==> src/rtl/seg7_scan_ctrl.sv <==
// Multiplexed seven-segment driver: hex or sequential double-dabble decimal display with
// per-digit decimal points, leading-zero blanking, overflow dashes and a busy/load handshake.
module seg7_scan_ctrl #(
   parameter int DIGITS   = 8,
   parameter int PRESCALE = 100000
) (
   input  logic                  clk,
   input  logic                  clr,
   input  logic                  load,
   input  logic [4*DIGITS-1:0]   value,
   input  logic                  mode,
   input  logic [DIGITS-1:0]     dp,
   input  logic                  blank_lz,
   output logic                  busy,
   output logic [DIGITS-1:0]     an,
   output logic [7:0]            segment
);

   localparam int VAL_W = 4 * DIGITS;
   localparam int IDX_W = (DIGITS > 1) ? $clog2(DIGITS) : 1;
   localparam int PS_W  = (PRESCALE > 1) ? $clog2(PRESCALE) : 1;
   localparam int CNT_W = $clog2(VAL_W);

   typedef enum logic [1:0] {
      S_IDLE,
      S_SHIFT,
      S_DONE
   } conv_state_t;

   conv_state_t state, state_nxt;

   logic accept_hex, accept_dec, do_shift, do_commit;

   // conversion datapath
   logic [VAL_W-1:0]  bin, bcd, bcd_adj, bcd_shl, bin_shl;
   logic              shift_out;
   logic [CNT_W-1:0]  bit_cnt;
   logic              ovf_acc;
   logic [DIGITS-1:0] dp_pend;

   // committed display state
   logic [VAL_W-1:0]  disp_reg;
   logic [DIGITS-1:0] dp_reg;
   logic              disp_ovf;

   // scan state
   logic [PS_W-1:0]   ps;
   logic [IDX_W-1:0]  idx;
   logic [DIGITS-1:0] zero_from;
   logic [3:0]        nib;
   logic              dp_cur, lz_cur;
   logic [7:0]        seg_nxt;
   logic [DIGITS-1:0] an_nxt;

   function automatic logic [6:0] hex_glyph(input logic [3:0] n);
      case (n)
         4'h0:    hex_glyph = 7'h40;
         4'h1:    hex_glyph = 7'h79;
         4'h2:    hex_glyph = 7'h24;
         4'h3:    hex_glyph = 7'h30;
         4'h4:    hex_glyph = 7'h19;
         4'h5:    hex_glyph = 7'h12;
         4'h6:    hex_glyph = 7'h02;
         4'h7:    hex_glyph = 7'h78;
         4'h8:    hex_glyph = 7'h00;
         4'h9:    hex_glyph = 7'h10;
         4'hA:    hex_glyph = 7'h08;
         4'hB:    hex_glyph = 7'h03;
         4'hC:    hex_glyph = 7'h46;
         4'hD:    hex_glyph = 7'h21;
         4'hE:    hex_glyph = 7'h06;
         default: hex_glyph = 7'h0E;
      endcase
   endfunction

   always_ff @(posedge clk or posedge clr) begin
      if (clr) state <= S_IDLE;
      else     state <= state_nxt;
   end

   // NOTE: every output of a combinational block gets a default first so no latch is inferred.
   always_comb begin
      state_nxt  = state;
      accept_hex = 1'b0;
      accept_dec = 1'b0;
      do_shift   = 1'b0;
      do_commit  = 1'b0;
      case (state)
         S_IDLE: begin
            if (load) begin
               if (mode) begin
                  accept_dec = 1'b1;
                  state_nxt  = S_SHIFT;
               end else begin
                  accept_hex = 1'b1;
               end
            end
         end
         S_SHIFT: begin
            do_shift = 1'b1;
            if (bit_cnt == CNT_W'(VAL_W - 1)) state_nxt = S_DONE;
         end
         S_DONE: begin
            do_commit = 1'b1;
            state_nxt = S_IDLE;
         end
         default: state_nxt = S_IDLE;
      endcase
   end

   assign busy = (state != S_IDLE);

   // add-3 correction on every BCD nibble, then one combined left shift of {bcd,bin}
   always_comb begin
      bcd_adj = bcd;
      for (int i = 0; i < DIGITS; i++) begin
         if (bcd[4*i +: 4] >= 4'd5) bcd_adj[4*i +: 4] = bcd[4*i +: 4] + 4'd3;
      end
   end

   assign {shift_out, bcd_shl, bin_shl} = {bcd_adj, bin, 1'b0};

   always_ff @(posedge clk or posedge clr) begin
      if (clr) begin
         bin      <= '0;
         bcd      <= '0;
         bit_cnt  <= '0;
         ovf_acc  <= 1'b0;
         dp_pend  <= '0;
         disp_reg <= '0;
         dp_reg   <= '0;
         disp_ovf <= 1'b0;
      end else begin
         if (accept_hex) begin
            disp_reg <= value;
            dp_reg   <= dp;
            disp_ovf <= 1'b0;
         end
         if (accept_dec) begin
            bin     <= value;
            bcd     <= '0;
            bit_cnt <= '0;
            ovf_acc <= 1'b0;
            dp_pend <= dp;
         end
         if (do_shift) begin
            bin     <= bin_shl;
            bcd     <= bcd_shl;
            bit_cnt <= bit_cnt + 1'b1;
            ovf_acc <= ovf_acc | shift_out;
         end
         // digits, dp and overflow flag swap in together so the scan never shows a mix
         if (do_commit) begin
            disp_reg <= bcd;
            dp_reg   <= dp_pend;
            disp_ovf <= ovf_acc;
         end
      end
   end

   // zero_from[i] is set when nibbles i..DIGITS-1 are all zero
   always_comb begin : lz_scan
      logic acc;
      acc       = 1'b1;
      zero_from = '0;
      for (int i = DIGITS - 1; i >= 0; i--) begin
         acc          = acc & (disp_reg[4*i +: 4] == 4'd0);
         zero_from[i] = acc;
      end
   end

   always_comb begin
      nib    = '0;
      dp_cur = 1'b0;
      lz_cur = 1'b0;
      an_nxt = '1;
      for (int i = 0; i < DIGITS; i++) begin
         if (idx == IDX_W'(i)) begin
            nib       = disp_reg[4*i +: 4];
            dp_cur    = dp_reg[i];
            lz_cur    = zero_from[i];
            an_nxt[i] = 1'b0;
         end
      end
      if (disp_ovf)
         seg_nxt = {~dp_cur, 7'h3F};
      else if (blank_lz && (idx != '0) && lz_cur)
         seg_nxt = {~dp_cur, 7'h7F};
      else
         seg_nxt = {~dp_cur, hex_glyph(nib)};
   end

   // an/segment load on the same edge that advances idx, so they always change together
   always_ff @(posedge clk or posedge clr) begin
      if (clr) begin
         ps      <= '0;
         idx     <= '0;
         an      <= '1;
         segment <= 8'hFF;
      end else if (ps == PS_W'(PRESCALE - 1)) begin
         ps      <= '0;
         idx     <= (idx == IDX_W'(DIGITS - 1)) ? '0 : idx + 1'b1;
         an      <= an_nxt;
         segment <= seg_nxt;
      end else begin
         ps <= ps + 1'b1;
      end
   end

endmodule

==> config.mk <==
export PLATFORM = asap7
export DESIGN_NAME = seg7_scan_ctrl
export DESIGN_NICKNAME = d
export VERILOG_FILES = /design/src/rtl/seg7_scan_ctrl.sv
export SDC_FILE = /design/constraint.sdc
export NUM_CORES = 1
export LEC_CHECK = 0
export ABC_AREA = 1
export BUFFER_PORTS_ARGS = -buffer_cell BUFx4_ASAP7_75t_R
export CORE_MARGIN = 1
export CORE_UTILIZATION = 60
export CORNER = BC
export CTS_CLUSTER_DIAMETER = 30
export DETAILED_ROUTE_END_ITERATION = 10
export GPL_TIMING_DRIVEN = 0
export PLACE_DENSITY = 0.79
export SLEW_MARGIN = 0
export SYNTH_ARGS = -nofsm -noshare
export SYNTH_HDL_FRONTEND = slang
export SYNTH_SLANG_ARGS = --single-unit
==> constraint.sdc <==
# times in ps, capacitances in fF
create_clock -name clk -period 480 [get_ports clk]
set_input_delay 0 -clock clk [delete_from_list [all_inputs] [get_ports clk]]
set_output_delay 0 -clock clk [all_outputs]
set_load 2 [all_outputs]
## After elaboration in Yosys (flattened, before gate mapping)

Memories as Yosys holds them, arrays and structs flattened.
Cells that the tools add are included.

- Register bits after elaboration: 157
- Bits in read-only memories: 112
- Input port bits: 45
- Output and inout port bits: 17
- Logic and storage cells: 143
- Memories kept: 1

Memories:

| name | depth | width | rd ports | clocked after Yosys merged registers in | write ports | line | text |
|---|---|---|---|---|---|---|---|
| (name not given) | 16 | 7 | 1 | 0 | 0 | 56 | `case (n)` |

- $add $sub $neg: 11
- Magnitude comparators: 8
- Equal/unequal tests: 14
- Multiplexer cells: 70
- Bitwise logic cells: 9
- Reductions and logical operators: 17

Operator list:

| kind | number |
|---|---|
| 2-to-1 mux 32 bit | 6 |
| 2-to-1 mux 4 bit | 16 |
| 2-to-1 mux 1 bit | 36 |
| adder 4 x 2 -> 4 bit (second input constant) | 8 |
| >= comparator 4 x 3 -> 1 bit (second input constant) | 8 |
| zero test 4 bit | 8 |
| adder 17 x 1 -> 17 bit (second input constant) | 1 |
| equality test 17 bit (second input constant) | 1 |
| 2-to-1 mux 17 bit | 1 |
| 2-to-1 mux 8 bit | 2 |
| 2-to-1 mux 7 bit | 2 |
| equality test 3 bit (second input constant) | 4 |
| 2-to-1 mux 5 bit | 2 |
| bitwise AND 1 bit | 7 |
| equality test 3 x 2 -> 1 bit (second input constant) | 2 |
| 2-to-1 mux 2 bit | 3 |
| != test 2 bit (second input constant) | 3 |
| nonzero test 2 bit | 3 |
| adder 5 x 1 -> 5 bit (second input constant) | 1 |
| equality test 5 bit (second input constant) | 1 |
| case mux 2 bit (2 select lines) | 1 |
| adder 3 x 1 -> 3 bit (second input constant) | 1 |
| equality test 3 x 1 -> 1 bit (second input constant) | 1 |
| zero test 3 bit | 1 |
| 9 further kinds | 10 |

## Longest topological paths before layout

Gate-level depths: netlist of the first run.

- Word-level depth: 19
- Mapped depth: 13
- Depth with buffers taken out: 12

## Worst setup path before layout of the first run

Ideal clock, no wire load.

- Path type: flip-flop to flip-flop
- Start: register idx[1]
- End: register segment[6]
- Setup time: 15.0 ps
- Arrival time: 209.4 ps
- Path slack: 255.7 ps
- Stages on the path, launching flop included: 12
- Buffers on the path: 1
- Path through: DFFASRHQNx1 > BUFx6f > NAND2x2 > NOR2x2 > INVx3 > OAI22x1 > NOR2x1 > NAND2x2 > NAND2x2 > AND3x1 > NAND2x1 > OAI21x1

- Word-level cells in the longest chain between the ends: 12
- Elaborated cells between the ends (all ways): 30
- Those cells by class: eq/ne (7); mux (18); reduce/logical (4); memory (1)

Ends and longest elaborated chain:

| element | line | text |
|---|---|---|
| start: declaration | 48 | `logic [IDX_W-1:0] idx;` |
| start signal: assignment | 202 | `idx <= (idx == IDX_W'(DIGITS - 1)) ? '0 : idx + 1'b1;` |
| zero test 3 bit | 178 | `if (idx == IDX_W'(i)) begin` |
| 2-to-1 mux 4 bit / 2-to-1 mux 1 bit (equally long branches) (8 in a row) | 178 |  |
| memory (16 x 7 bit) / logical AND 1 bit (equally long branches) | -- |  |
| 2-to-1 mux 7 bit (*) | 187 | `else if (blank_lz && (idx != '0) && lz_cur)` |
| 2-to-1 mux 7 bit (*) | 185 | `if (disp_ovf)` |
| end signal: assignment | 204 | `segment <= seg_nxt;` |
| end: declaration | 16 | `output logic [7:0] segment` |

Every way passes the cells marked *; elsewhere a longest branch is shown, timed or not.
A chain may end at the register's enable or synchronous reset.

## Worst setup path after layout of the first run

- Start: register state[0]
- End: register dp_reg[3]

- Word-level cells in the longest chain between the ends: 3
- Elaborated cells between the ends (all ways): 6
- Those cells by class: eq/ne (1); mux (3); reduce/logical (2)

Ends and longest elaborated chain:

| element | line | text |
|---|---|---|
| start: declaration | 30 | `conv_state_t state, state_nxt;` |
| start signal: assignment | 78 | `else state <= state_nxt;` |
| equality test 2 bit / zero test 2 bit (equally long branches) | 88 | `case (state)` |
| 2-to-1 mux 1 bit | 88 |  |
| 2-to-1 mux 8 bit / nonzero test 2 bit (equally long branches) | -- |  |
| end signal: assignment | 136 | `dp_reg <= dp;` |
| end signal: assignment | 155 | `dp_reg <= dp_pend;` |
| end: declaration | 43 | `logic [DIGITS-1:0] dp_reg;` |

Parallel ways exist; a longest one is shown, timed or not.

==> impl_metrics.env, run 1 <==
export IMPL_path_max_fanout=10
export IMPL_route_m4_wl_um=306
export IMPL_wl_m2_um=927
export IMPL_p_leak_nw=83.85
export IMPL_diodes=0
export IMPL_finalPower_mw=2.106
export IMPL_m3WireLength_um=1488
export IMPL_ys_types=32
export IMPL_holdPathEnd="state[0]"
export IMPL_cp_start_kind="register"
export IMPL_final_hold_viol_count=0
export IMPL_fin_crit_sh_pct=52.38
export IMPL_cp_data_required_time_ps=536
export IMPL_fin_crit_ps=251.4
export IMPL_ys_ff_latch=157
export IMPL_cp_arrival_ps=307
export IMPL_rsz0062_at_grt="no"
export IMPL_final_antenna_net_count=0
export IMPL_htreeDepth=4
export IMPL_num_vias=10107
export IMPL_overflow=0
export IMPL_cpMaxStageDelayCell="DFFASRHQNx1"
export IMPL_cts_buffer_depth=2
export IMPL_tightestPinTransition_ps=92.53
export IMPL_synth_top_area_share_pct=44.49
export IMPL_ys_seq_area_share_pct=44.49
export IMPL_fp_dieW_um=16.93
export IMPL_fp_dieH_um=16.93
export IMPL_cts_buffers=17
export IMPL_drt_initial_drc_count=232
export IMPL_max_stage_delay_ps=55
export IMPL_hpwl_um=2053
export IMPL_cts_setup_buffers=0
export IMPL_r2r_start="state[0]"
export IMPL_relSlewSlack_pct=71.09
export IMPL_first_global_vias=9425
export IMPL_clock_skew_ps=4.483
export IMPL_grt_max_degree=60
export IMPL_synth_area_top_cells="DFFASRHQNx1, NOR2x1, AO21x1"
export IMPL_grtUsageTotal_pct=12.23
export IMPL_cp_cell_sequence="INVx1 -> NOR2x1 -> INVx1 -> OA21x2 -> INVx1 -> BUFx2 -> BUFx2 -> AO21x1"
export IMPL_synth_area_per_cell_um2=0.1355
export IMPL_clkTransAtPathRegs_ps=14
export IMPL_num_io_pins=62
export IMPL_synthArstFlopShare_pct=100.0
export IMPL_r2r_end="dp_reg[3]"
export IMPL_worst_path_most_repeated_cell="INVx1"
export IMPL_syn_inst=987
export IMPL_drt_first_pass_iters=4
export IMPL_synthToLayoutAreaGrowth_pct=24.22
export IMPL_dieArea_um2=286.7
export IMPL_hold_class="primary input to register"
export IMPL_start_util_pct=60.44
export IMPL_max_cap_violations=0
export IMPL_setup_ws_ps=228.6
export IMPL_grt_pass1_wl_um=4549
export IMPL_utilization_pct=75.08
export IMPL_status="completed"
export IMPL_reg2reg_depth=8
export IMPL_rows=55
export IMPL_setup_viol=0
export IMPL_core_area_um2=221.3
export IMPL_fmax_ghz=3.977
export IMPL_drive_above_1_share_pct=27.27
export IMPL_min_from="mode"
export IMPL_placed_cells=1317
export IMPL_place_ws_ps=236.9
export IMPL_numClockSinks=157
export IMPL_critPathLaunch="state[0]"
export IMPL_vdd_drop_max_uv=4028
export IMPL_place_gp_congestion=0.5800
export IMPL_vias_per_cell=6.806
export IMPL_fin_nets=1408
export IMPL_synth_flop_cell="DFFASRHQNx1"
export IMPL_yosys_area_top_type="DFFASRHQNx1"
export IMPL_power_density_nw_per_um2=12670
export IMPL_cts_root_buffer="BUFx4"
export IMPL_finalNonFillerCells=1485
export IMPL_holdPathStages=5
export IMPL_syn_area_um2=133.8
export IMPL_critPathKind="register to register"
export IMPL_clk_latency_ps=63
export IMPL_design_area_um2=166.2
export IMPL_drv_slew=0
export IMPL_wl_um=2781
export IMPL_wl_per_cell_um=1.873
export IMPL_critPathCaptureType="register"
export IMPL_yosysWarnings=1
export IMPL_post_dp_cell_area_um2=151.0
export IMPL_r2r_slack_ps=229
export IMPL_drcViolationCount=0
export IMPL_numPortBuffers=61
export IMPL_cts_tree="built"
-- layout make-up --
class	count	area, um2
timing repair buffer	201	17.18
clock inverter	12	1.487
clock buffer	19	3.674
tie	157	6.867
inverter	163	7.290
tap	110	3.208
buffer	47	3.718
sequential	157	59.52
multi-input combinational	619	63.23
fill	1093	55.16
-- worst max-delay path: cells and delay by family, from the launching register on --
family / cells / cell delay, ps
buf+inv: 5 / 118
flops: 1 / 55
simple gates: 1 / 25
compound gates: 2 / 43
-- logic make-up (layout without fill, tap and decap cells) --
family,after synthesis,in the layout,share of synthesized area [%]
simple gates,314,314,22.38
compound gates,287,287,22.74
buf+inv,210,442,8.207
flops,157,157,44.49
xor+xnor,18,18,2.158
other cells,1,157,0.03270
-- per-layer routing --
metal,GRT usage [%],vias up,share of wire (%)
M4,2.599,59,11
M7,0,-,0
M6,0,0,0
M3,26.77,679,54
M5,2.664,0,2.1
M1,-,3872,-
M2,27.60,5497,33
-- worst max-delay path by stage --
stage,endpoint,slack [ps],depth (start not counted)
4_1_cts,dp_reg[3],232,8
2_1_floorplan,an[0],55,1
6_report,dp_reg[3],229,8
5_1_grt,dp_reg[3],218,8
3_5_place_dp,segment[6],237,11
3_3_place_gp,an[3],-58,2
-- synth_stat cells (2+ instances only) --
master / number
OAI21x1: 20
NAND2x1: 73
BUFx2: 43
INVx3: 3
NOR2x1: 131
AO22x1: 8
OR3x1: 8
INVx2: 3
NAND3x1: 12
AND5x1: 2
AO21x1: 112
AO32x1: 70
NAND2x2: 9
NOR3x1: 8
OR2x2: 2
DFFASRHQNx1: 157
AOI21x1: 48
AOI211x1: 2
INVx1: 157
XOR2x2: 17
NOR2x2: 5
AND2x2: 36
BUFx6f: 4
OR4x1: 2
OA21x2: 18
AND3x1: 19
OAI22x1: 7
AND4x1: 7
-- through the flow --
| step | setup TNS, ps | hold slack [ps] |
|---|---|---|
| floorplan | 0 | 2.919 |
| global placement | -789.6 | 20.98 |
| detailed placement | 0 | 18.10 |
| CTS | 0 | 1.741 |
| global route | 0 | 3.286 |
| finish | 0 | 4.254 |
-- layout by cell type (no fill, tap or decap), drive strengths merged, types with 12 or more instances in the layout --
cell type	n
AOI21	48
OA21	18
AO21	112
NAND3	12
NOR2	136
NAND2	82
XOR2	17
DFFASRHQN	157
AND2	36
BUF	267
AO32	70
INV	173
AND3	19
OAI21	20
TIEHI	157
-- repair_timing --
| item | in CTS | in global routing |
|---|---|---|
| endpoints found under the setup margin | 0 | 0 |
| endpoints found under the hold margin | 210 | 0 |
| gates resized for setup | 0 | 0 |
| hold buffers | 137 | 0 |
-- power breakdown --
part	switching, mW	total, mW	internal (mW)
combinational	0.431	0.856	0.425
clock	0.204	0.433	0.229
sequential	0.142	0.816	0.674
Power figures use the tool's default switching activity.
==> inputs of run 2 (changes only) <==
--- a/config.mk
+++ b/config.mk
@@ -5,15 +5,15 @@
 export SDC_FILE = /design/constraint.sdc
 export NUM_CORES = 1
 export LEC_CHECK = 0
-export ABC_AREA = 1
+export ABC_AREA = 0
 export BUFFER_PORTS_ARGS = -buffer_cell BUFx4_ASAP7_75t_R
 export CORE_MARGIN = 1
-export CORE_UTILIZATION = 60
+export CORE_UTILIZATION = 55
 export CORNER = BC
 export CTS_CLUSTER_DIAMETER = 30
 export DETAILED_ROUTE_END_ITERATION = 10
 export GPL_TIMING_DRIVEN = 0
-export PLACE_DENSITY = 0.79
+export PLACE_DENSITY = 0.76
 export SLEW_MARGIN = 0
 export SYNTH_ARGS = -nofsm -noshare
 export SYNTH_HDL_FRONTEND = slang
==> constraint.sdc (replaced) <==
# times in ps, capacitances in fF
create_clock -name clk -period 210 [get_ports clk]
set_input_delay 0 -clock clk [delete_from_list [all_inputs] [get_ports clk]]
set_output_delay 0 -clock clk [all_outputs]
set_load 2 [all_outputs]
==> impl_metrics.env, run 2 <==
export IMPL_yosysWarnings=1
export IMPL_netlist_top_cells_count="DFFASRHQNx1, NAND2x1, INVx1"
export IMPL_status="finished with violations"
export IMPL_wl_m2_um=919
export IMPL_setup_viol=13
export IMPL_fmax_ghz=3.815
export IMPL_yosys_area_top_type="DFFASRHQNx1"
export IMPL_crit_buf_inv=0
export IMPL_cp_arrival_ps=310
export IMPL_synth_area_top_cells="DFFASRHQNx1, NAND2x1, OA211x2"
export IMPL_cp_cell_sequence="OR5x1 -> OR3x2 -> OR4x1 -> OR4x1 -> OR3x1 -> OR2x2 -> XOR2x2 -> AND2x4"
export IMPL_overflow=0
export IMPL_final_hold_viol_count=0
export IMPL_critPathKind="register to register"
export IMPL_vias_per_cell=7.053
export IMPL_drcViolationCount=0
export IMPL_rsz0062_at_grt="yes"
export IMPL_numClockSinks=157
export IMPL_final_antenna_net_count=0
export IMPL_rows=55
export IMPL_max_stage_delay_ps=47
export IMPL_dieArea_um2=291.9
export IMPL_p_leak_nw=89.07
export IMPL_drv_slew=0
export IMPL_place_ws_ps=-95.17
export IMPL_top_layer="M5"
export IMPL_ys_ff_latch=157
export IMPL_cpMaxStageDelayCell="DFFASRHQNx1"
export IMPL_route_m4_wl_um=311
export IMPL_fin_crit_ps=262.1
export IMPL_hpwl_um=1898
export IMPL_syn_inst=850
export IMPL_wl_um=2779
export IMPL_cp_start_kind="register"
export IMPL_power_density_nw_per_um2=31790
export IMPL_layout_common_cells="BUFx2, DFFASRHQNx1, TIEHIx1"
export IMPL_start_util_pct=56.15
export IMPL_clock_skew_ps=4.616
export IMPL_clk_latency_ps=63
export IMPL_seq_area_um2=59.52
export IMPL_synth_flop_cell="DFFASRHQNx1"
export IMPL_violations="negative setup slack"
export IMPL_hold_class="primary input to register"
export IMPL_synth_area_per_cell_um2=0.1473
export IMPL_grt_pass1_wl_um=4403
export IMPL_num_io_pins=62
export IMPL_vdd_drop_max_uv=10000
export IMPL_grtUsageTotal_pct=11.85
export IMPL_critPathCaptureType="register"
export IMPL_fin_nets=1309
export IMPL_cts_buffers=17
export IMPL_fp_dieW_um=17.09
export IMPL_layout_commonest_cell="BUFx2"
export IMPL_multi_input_area_um2=58.25
export IMPL_cts_buffer_depth=2
export IMPL_drt_initial_drc_count=324
export IMPL_fp_dieH_um=17.09
export IMPL_drt_first_pass_iters=4
export IMPL_relSlewSlack_pct=57.08
export IMPL_cts_tree="built"
export IMPL_fillers=1098
export IMPL_wl_per_cell_um=2.005
export IMPL_grt_max_degree=56
export IMPL_place_gp_congestion=0.5908
export IMPL_ys_seq_area_share_pct=47.55
export IMPL_core_area_um2=222.9
export IMPL_tightestPinTransition_ps=137.4
export IMPL_first_global_vias=8978
export IMPL_synth_most_common_cell="DFFASRHQNx1"
export IMPL_max_cap_violations=0
export IMPL_crit_family="simple AND/OR/NAND/NOR gates"
export IMPL_synthArstFlopShare_pct=100.0
export IMPL_synth_top_area_share_pct=47.55
export IMPL_diodes=0
export IMPL_synthToLayoutAreaGrowth_pct=29.99
export IMPL_finalPower_mw=5.173
export IMPL_ys_types=33
export IMPL_clkTransAtPathRegs_ps=12
export IMPL_syn_area_um2=125.2
export IMPL_num_vias=9775
export IMPL_m3WireLength_um=1485
export IMPL_drive_above_1_share_pct=38.17
export IMPL_htreeDepth=4
export IMPL_setup_ws_ps=-52.10
export IMPL_path_max_fanout=3
export IMPL_worst_path_most_repeated_cell="OR4x1"
export IMPL_cts_root_buffer="BUFx4"
export IMPL_fin_crit_sh_pct=124.8
export IMPL_numPortBuffers=61
export IMPL_cp_data_required_time_ps=258
## run 2: kinds of logic (layout without fill, tap and decap cells)
kind of cell | Yosys count | in the layout | synth area share [%]
AND/OR/NAND/NOR | 262 | 263 | 18.75
buffers and inverters | 149 | 418 | 6.698
XOR/XNOR | 21 | 21 | 2.691
flip-flops | 157 | 157 | 47.55
AO/OA/AOI/OAI | 259 | 259 | 24.17
other | 1 | 157 | 0.03494
adder cells (fa/ha/maj) | 1 | 1 | 0.1048
## run 2: stage by stage
stage	instances	setup TNS [ps]	util [%]	hold WS, ps	cell area, um2
2_1_floorplan	1006	-293.1	-	4.884	133.0
3_3_place_gp	1177	-698.6	63.91	22.78	142.5
3_5_place_dp	1179	-718.9	64.20	22.85	143.1
4_1_cts	1374	-298.8	72.24	0.2409	161.1
5_1_grt	1386	-349.4	72.99	0.4517	162.7
6_report	1386	-291.6	72.99	0.6601	162.7
## run 2: area by class of cell
| type | instances | area share, % |
|---|---|---|
| well taps | 110 | 1.971 |
| inverters | 85 | 2.384 |
| clock inverters | 9 | 0.4480 |
| tie cells | 157 | 4.220 |
| repair buffers | 239 | 12.57 |
| clock buffers | 22 | 2.518 |
| flip-flops and latches | 157 | 36.58 |
| plain buffers | 63 | 3.513 |
| multi-input cells | 544 | 35.80 |
## run 2: path summary, 6_finish.rpt
kind	from	to	slack, ps	depth (start not counted)
hold reg to reg	segment[2]	segment[2]	38	1
min in group asynchronous	clr	an[7]	0.7	6
max in group asynchronous	clr	bcd[30]	119	7
hold / removal	value[30]	disp_reg[30]	0.7	6
setup / recovery	ps[3]	ps[16]	-52	8
setup reg to reg	ps[3]	ps[16]	-52	8
## run 2: report_power, final
group / switching, mW / internal (mW) / total [mW]
Combinational: 1.06 / 1.09 / 2.15
Clock: 0.443 / 0.559 / 1.00
Sequential: 0.397 / 1.63 / 2.02
## run 2: worst min-delay path, cell delays in order
cell	delay, ps
BUFx2	10
BUFx4	17
BUFx2	15
NAND2x1	9
OA211x2	18
AOI21x1	6
## run 2: routing by layer
| metal | GRT usage, % | vias to the layer above |
|---|---|---|
| M5 | 2.629 | 0 |
| M6 | 0 | 0 |
| M4 | 2.661 | 65 |
| M2 | 26.72 | 5361 |
| M1 | - | 3625 |
| M7 | 0 | - |
| M3 | 25.72 | 724 |
## run 2: what timing repair did
action                                  4_1_cts  5_1_grt
endpoints found under the hold margin       132        0
resized for setup                            25       16
hold buffers                                139        0
setup buffers                                24       11
endpoints found under the setup margin       74       85
pin swaps                                    18       14
gates cloned                                  2        2
==> inputs of run 3 (changes only) <==
--- a/config.mk
+++ b/config.mk
@@ -14,6 +14,7 @@
 export DETAILED_ROUTE_END_ITERATION = 10
 export GPL_TIMING_DRIVEN = 0
 export PLACE_DENSITY = 0.76
+export RECOVER_POWER = 25
 export SLEW_MARGIN = 0
 export SYNTH_ARGS = -nofsm -noshare
 export SYNTH_HDL_FRONTEND = slang
==> impl_metrics.env, run 3 (synthesized netlist as in run 2, its figures left out) <==
export IMPL_status="finished with violations"
export IMPL_violations="negative setup slack"
export IMPL_max_stage_delay_ps=47
export IMPL_place_gp_congestion=0.5908
export IMPL_critPathCaptureType="register"
export IMPL_route_m4_wl_um=288
export IMPL_start_util_pct=56.15
export IMPL_setup_viol=13
export IMPL_clkTransAtPathRegs_ps=12
export IMPL_first_global_vias=8978
export IMPL_grt_max_degree=56
export IMPL_fp_dieW_um=17.09
export IMPL_diodes=0
export IMPL_wl_m2_um=925
export IMPL_hpwl_um=1898
export IMPL_grtUsageTotal_pct=11.85
export IMPL_final_antenna_net_count=0
export IMPL_r2r_slack_ps=-52
export IMPL_final_hold_viol_count=0
export IMPL_fin_nets=1309
export IMPL_synthToLayoutAreaGrowth_pct=29.58
export IMPL_hold_class="primary input to register"
export IMPL_cpMaxStageDelayCell="DFFASRHQNx1"
export IMPL_htreeDepth=4
export IMPL_layout_commonest_cell="BUFx2"
export IMPL_post_dp_cell_area_um2=143.1
export IMPL_core_area_um2=222.9
export IMPL_holdPathEnd="disp_reg[30]"
export IMPL_path_max_fanout=3
export IMPL_overflow=0
export IMPL_cts_root_buffer="BUFx4"
export IMPL_layout_common_cells="BUFx2, DFFASRHQNx1, TIEHIx1"
export IMPL_drv_slew=0
export IMPL_num_io_pins=62
export IMPL_cts_buffer_depth=2
export IMPL_pwr_share_clk_pct=19.4
export IMPL_fp_dieH_um=17.09
export IMPL_rsz0062_at_grt="yes"
export IMPL_finalPower_mw=5.169
export IMPL_cts_buffers=17
export IMPL_drcViolationCount=0
export IMPL_tightestPinTransition_ps=218.4
export IMPL_vdd_drop_max_uv=10020
export IMPL_switchingPower_mw=1.900
export IMPL_power_density_nw_per_um2=31870
export IMPL_drt_first_pass_iters=4
export IMPL_grt_pass1_wl_um=4403
export IMPL_crit_family="simple AND/OR/NAND/NOR gates"
export IMPL_m3WireLength_um=1495
export IMPL_holdPathStages=6
export IMPL_pwr_share_seq_pct=39.2
export IMPL_rows=55
export IMPL_fmax_ghz=3.822
export IMPL_fin_crit_ps=261.6
export IMPL_internal_power_mw=3.269
export IMPL_setup_ws_ps=-51.62
export IMPL_reg2reg_depth=8
export IMPL_r2r_end="ps[16]"
export IMPL_vias_per_cell=7.004
export IMPL_place_ws_ps=-95.17
export IMPL_critPathKind="register to register"
export IMPL_dieArea_um2=291.9
export IMPL_cp_data_required_time_ps=258
export IMPL_p_comb_share_pct=41.5
export IMPL_num_vias=9708
export IMPL_cp_start_kind="register"
export IMPL_cp_arrival_ps=309
export IMPL_relSlewSlack_pct=31.75
export IMPL_clock_skew_ps=4.864
export IMPL_cp_cell_sequence="OR5x1 -> OR3x2 -> OR4x1 -> OR4x1 -> OR3x1 -> OR2x2 -> XOR2x2 -> AND2x4"
export IMPL_numClockSinks=157
export IMPL_worst_path_most_repeated_cell="OR4x1"
export IMPL_cts_tree="built"
export IMPL_wl_per_cell_um=2.004
export IMPL_fin_crit_sh_pct=124.6
export IMPL_min_from="value[30]"
export IMPL_numPortBuffers=61
export IMPL_drive_above_1_share_pct=38.09
export IMPL_max_cap_violations=0
export IMPL_r2r_start="ps[3]"
export IMPL_crit_buf_inv=0
export IMPL_switching_share_pct=36.76
export IMPL_design_area_um2=162.2
export IMPL_clk_latency_ps=64
export IMPL_wl_um=2777
export IMPL_p_leak_nw=88.47
export IMPL_drt_initial_drc_count=317
-- run 3: cell types whose count changed in the layout (fill, tap and decap cells not counted) --
cell | previous run | this run
BUFx2 | 183 | 185
INVx3 | 6 | 5
BUFx16f | 2 | 0
INVx1 | 79 | 80
-- run 3: how the worst max path moves through the flow --
stage                      from     end  slack, ps  cells after the start
after global placement    ps[0]  ps[16]        -93                      8
after global routing      ps[3]  ps[16]        -57                      8
after CTS                 ps[3]  ps[16]        -57                      8
after floorplan           ps[0]  ps[16]        -81                      8
after detailed placement  ps[0]  ps[16]        -95                      8
final                     ps[3]  ps[16]        -52                      8
-- run 3: final cells by class --
class | instances | area (um2)
Fill cell | 1105 | 60.74
Clock buffer | 22 | 4.097
Tie cell | 157 | 6.867
Buffer | 63 | 5.715
Inverter | 85 | 3.849
Multi-Input combinational cell | 544 | 58.25
Tap cell | 110 | 3.208
Clock inverter | 9 | 0.7290
Timing Repair Buffer | 239 | 19.96
Sequential cell | 157 | 59.52
-- run 3: per-layer routing --
metal / up-vias / GRT usage [%] / part of all wire (%)
M7: - / 0 / 0
M6: 0 / 0 / 0
M2: 5347 / 26.72 / 33
M3: 654 / 25.72 / 54
M4: 82 / 2.661 / 10
M5: 0 / 2.629 / 2.4
M1: 3625 / - / -
-- run 3: power by group through the flow --
stage	Sequential, mW	Combinational [mW]	Clock [mW]
5_1_grt	2.05	2.23	1.04
2_1_floorplan	1.97	1.73	0
6_report	2.03	2.14	1.00
4_1_cts	2.02	2.10	1.01
3_3_place_gp	2.04	1.92	0
3_5_place_dp	2.04	1.95	0
-- run 3: repair_timing --
| action | in CTS | in global routing |
|---|---|---|
| endpoints found under the setup margin | 74 | 85 |
| setup buffers | 24 | 11 |
| resized for setup | 25 | 16 |
| cloned | 2 | 2 |
| hold buffers | 139 | 0 |
| hold endpoints to repair | 132 | 0 |
| pin swaps | 18 | 14 |
-- run 3: through the flow --
step	hold WS (ps)	utilization (%)	std cells	setup TNS (ps)
2_1_floorplan	4.884	-	1006	-293.1
3_3_place_gp	22.78	63.91	1177	-698.6
3_5_place_dp	22.85	64.20	1179	-718.9
4_1_cts	0.2409	72.24	1374	-298.8
5_1_grt	0.7391	72.75	1386	-349.4
6_report	0.4998	72.75	1386	-287.7
-- run 3: worst reg2reg max path, stage delays in order (launching register included) --
cell and delay [ps]:
DFFASRHQNx1 47, OR5x1 36, OR3x2 27, OR4x1 27, OR4x1 28, OR3x1 25
OR2x2 19, XOR2x2 24, AND2x4 13
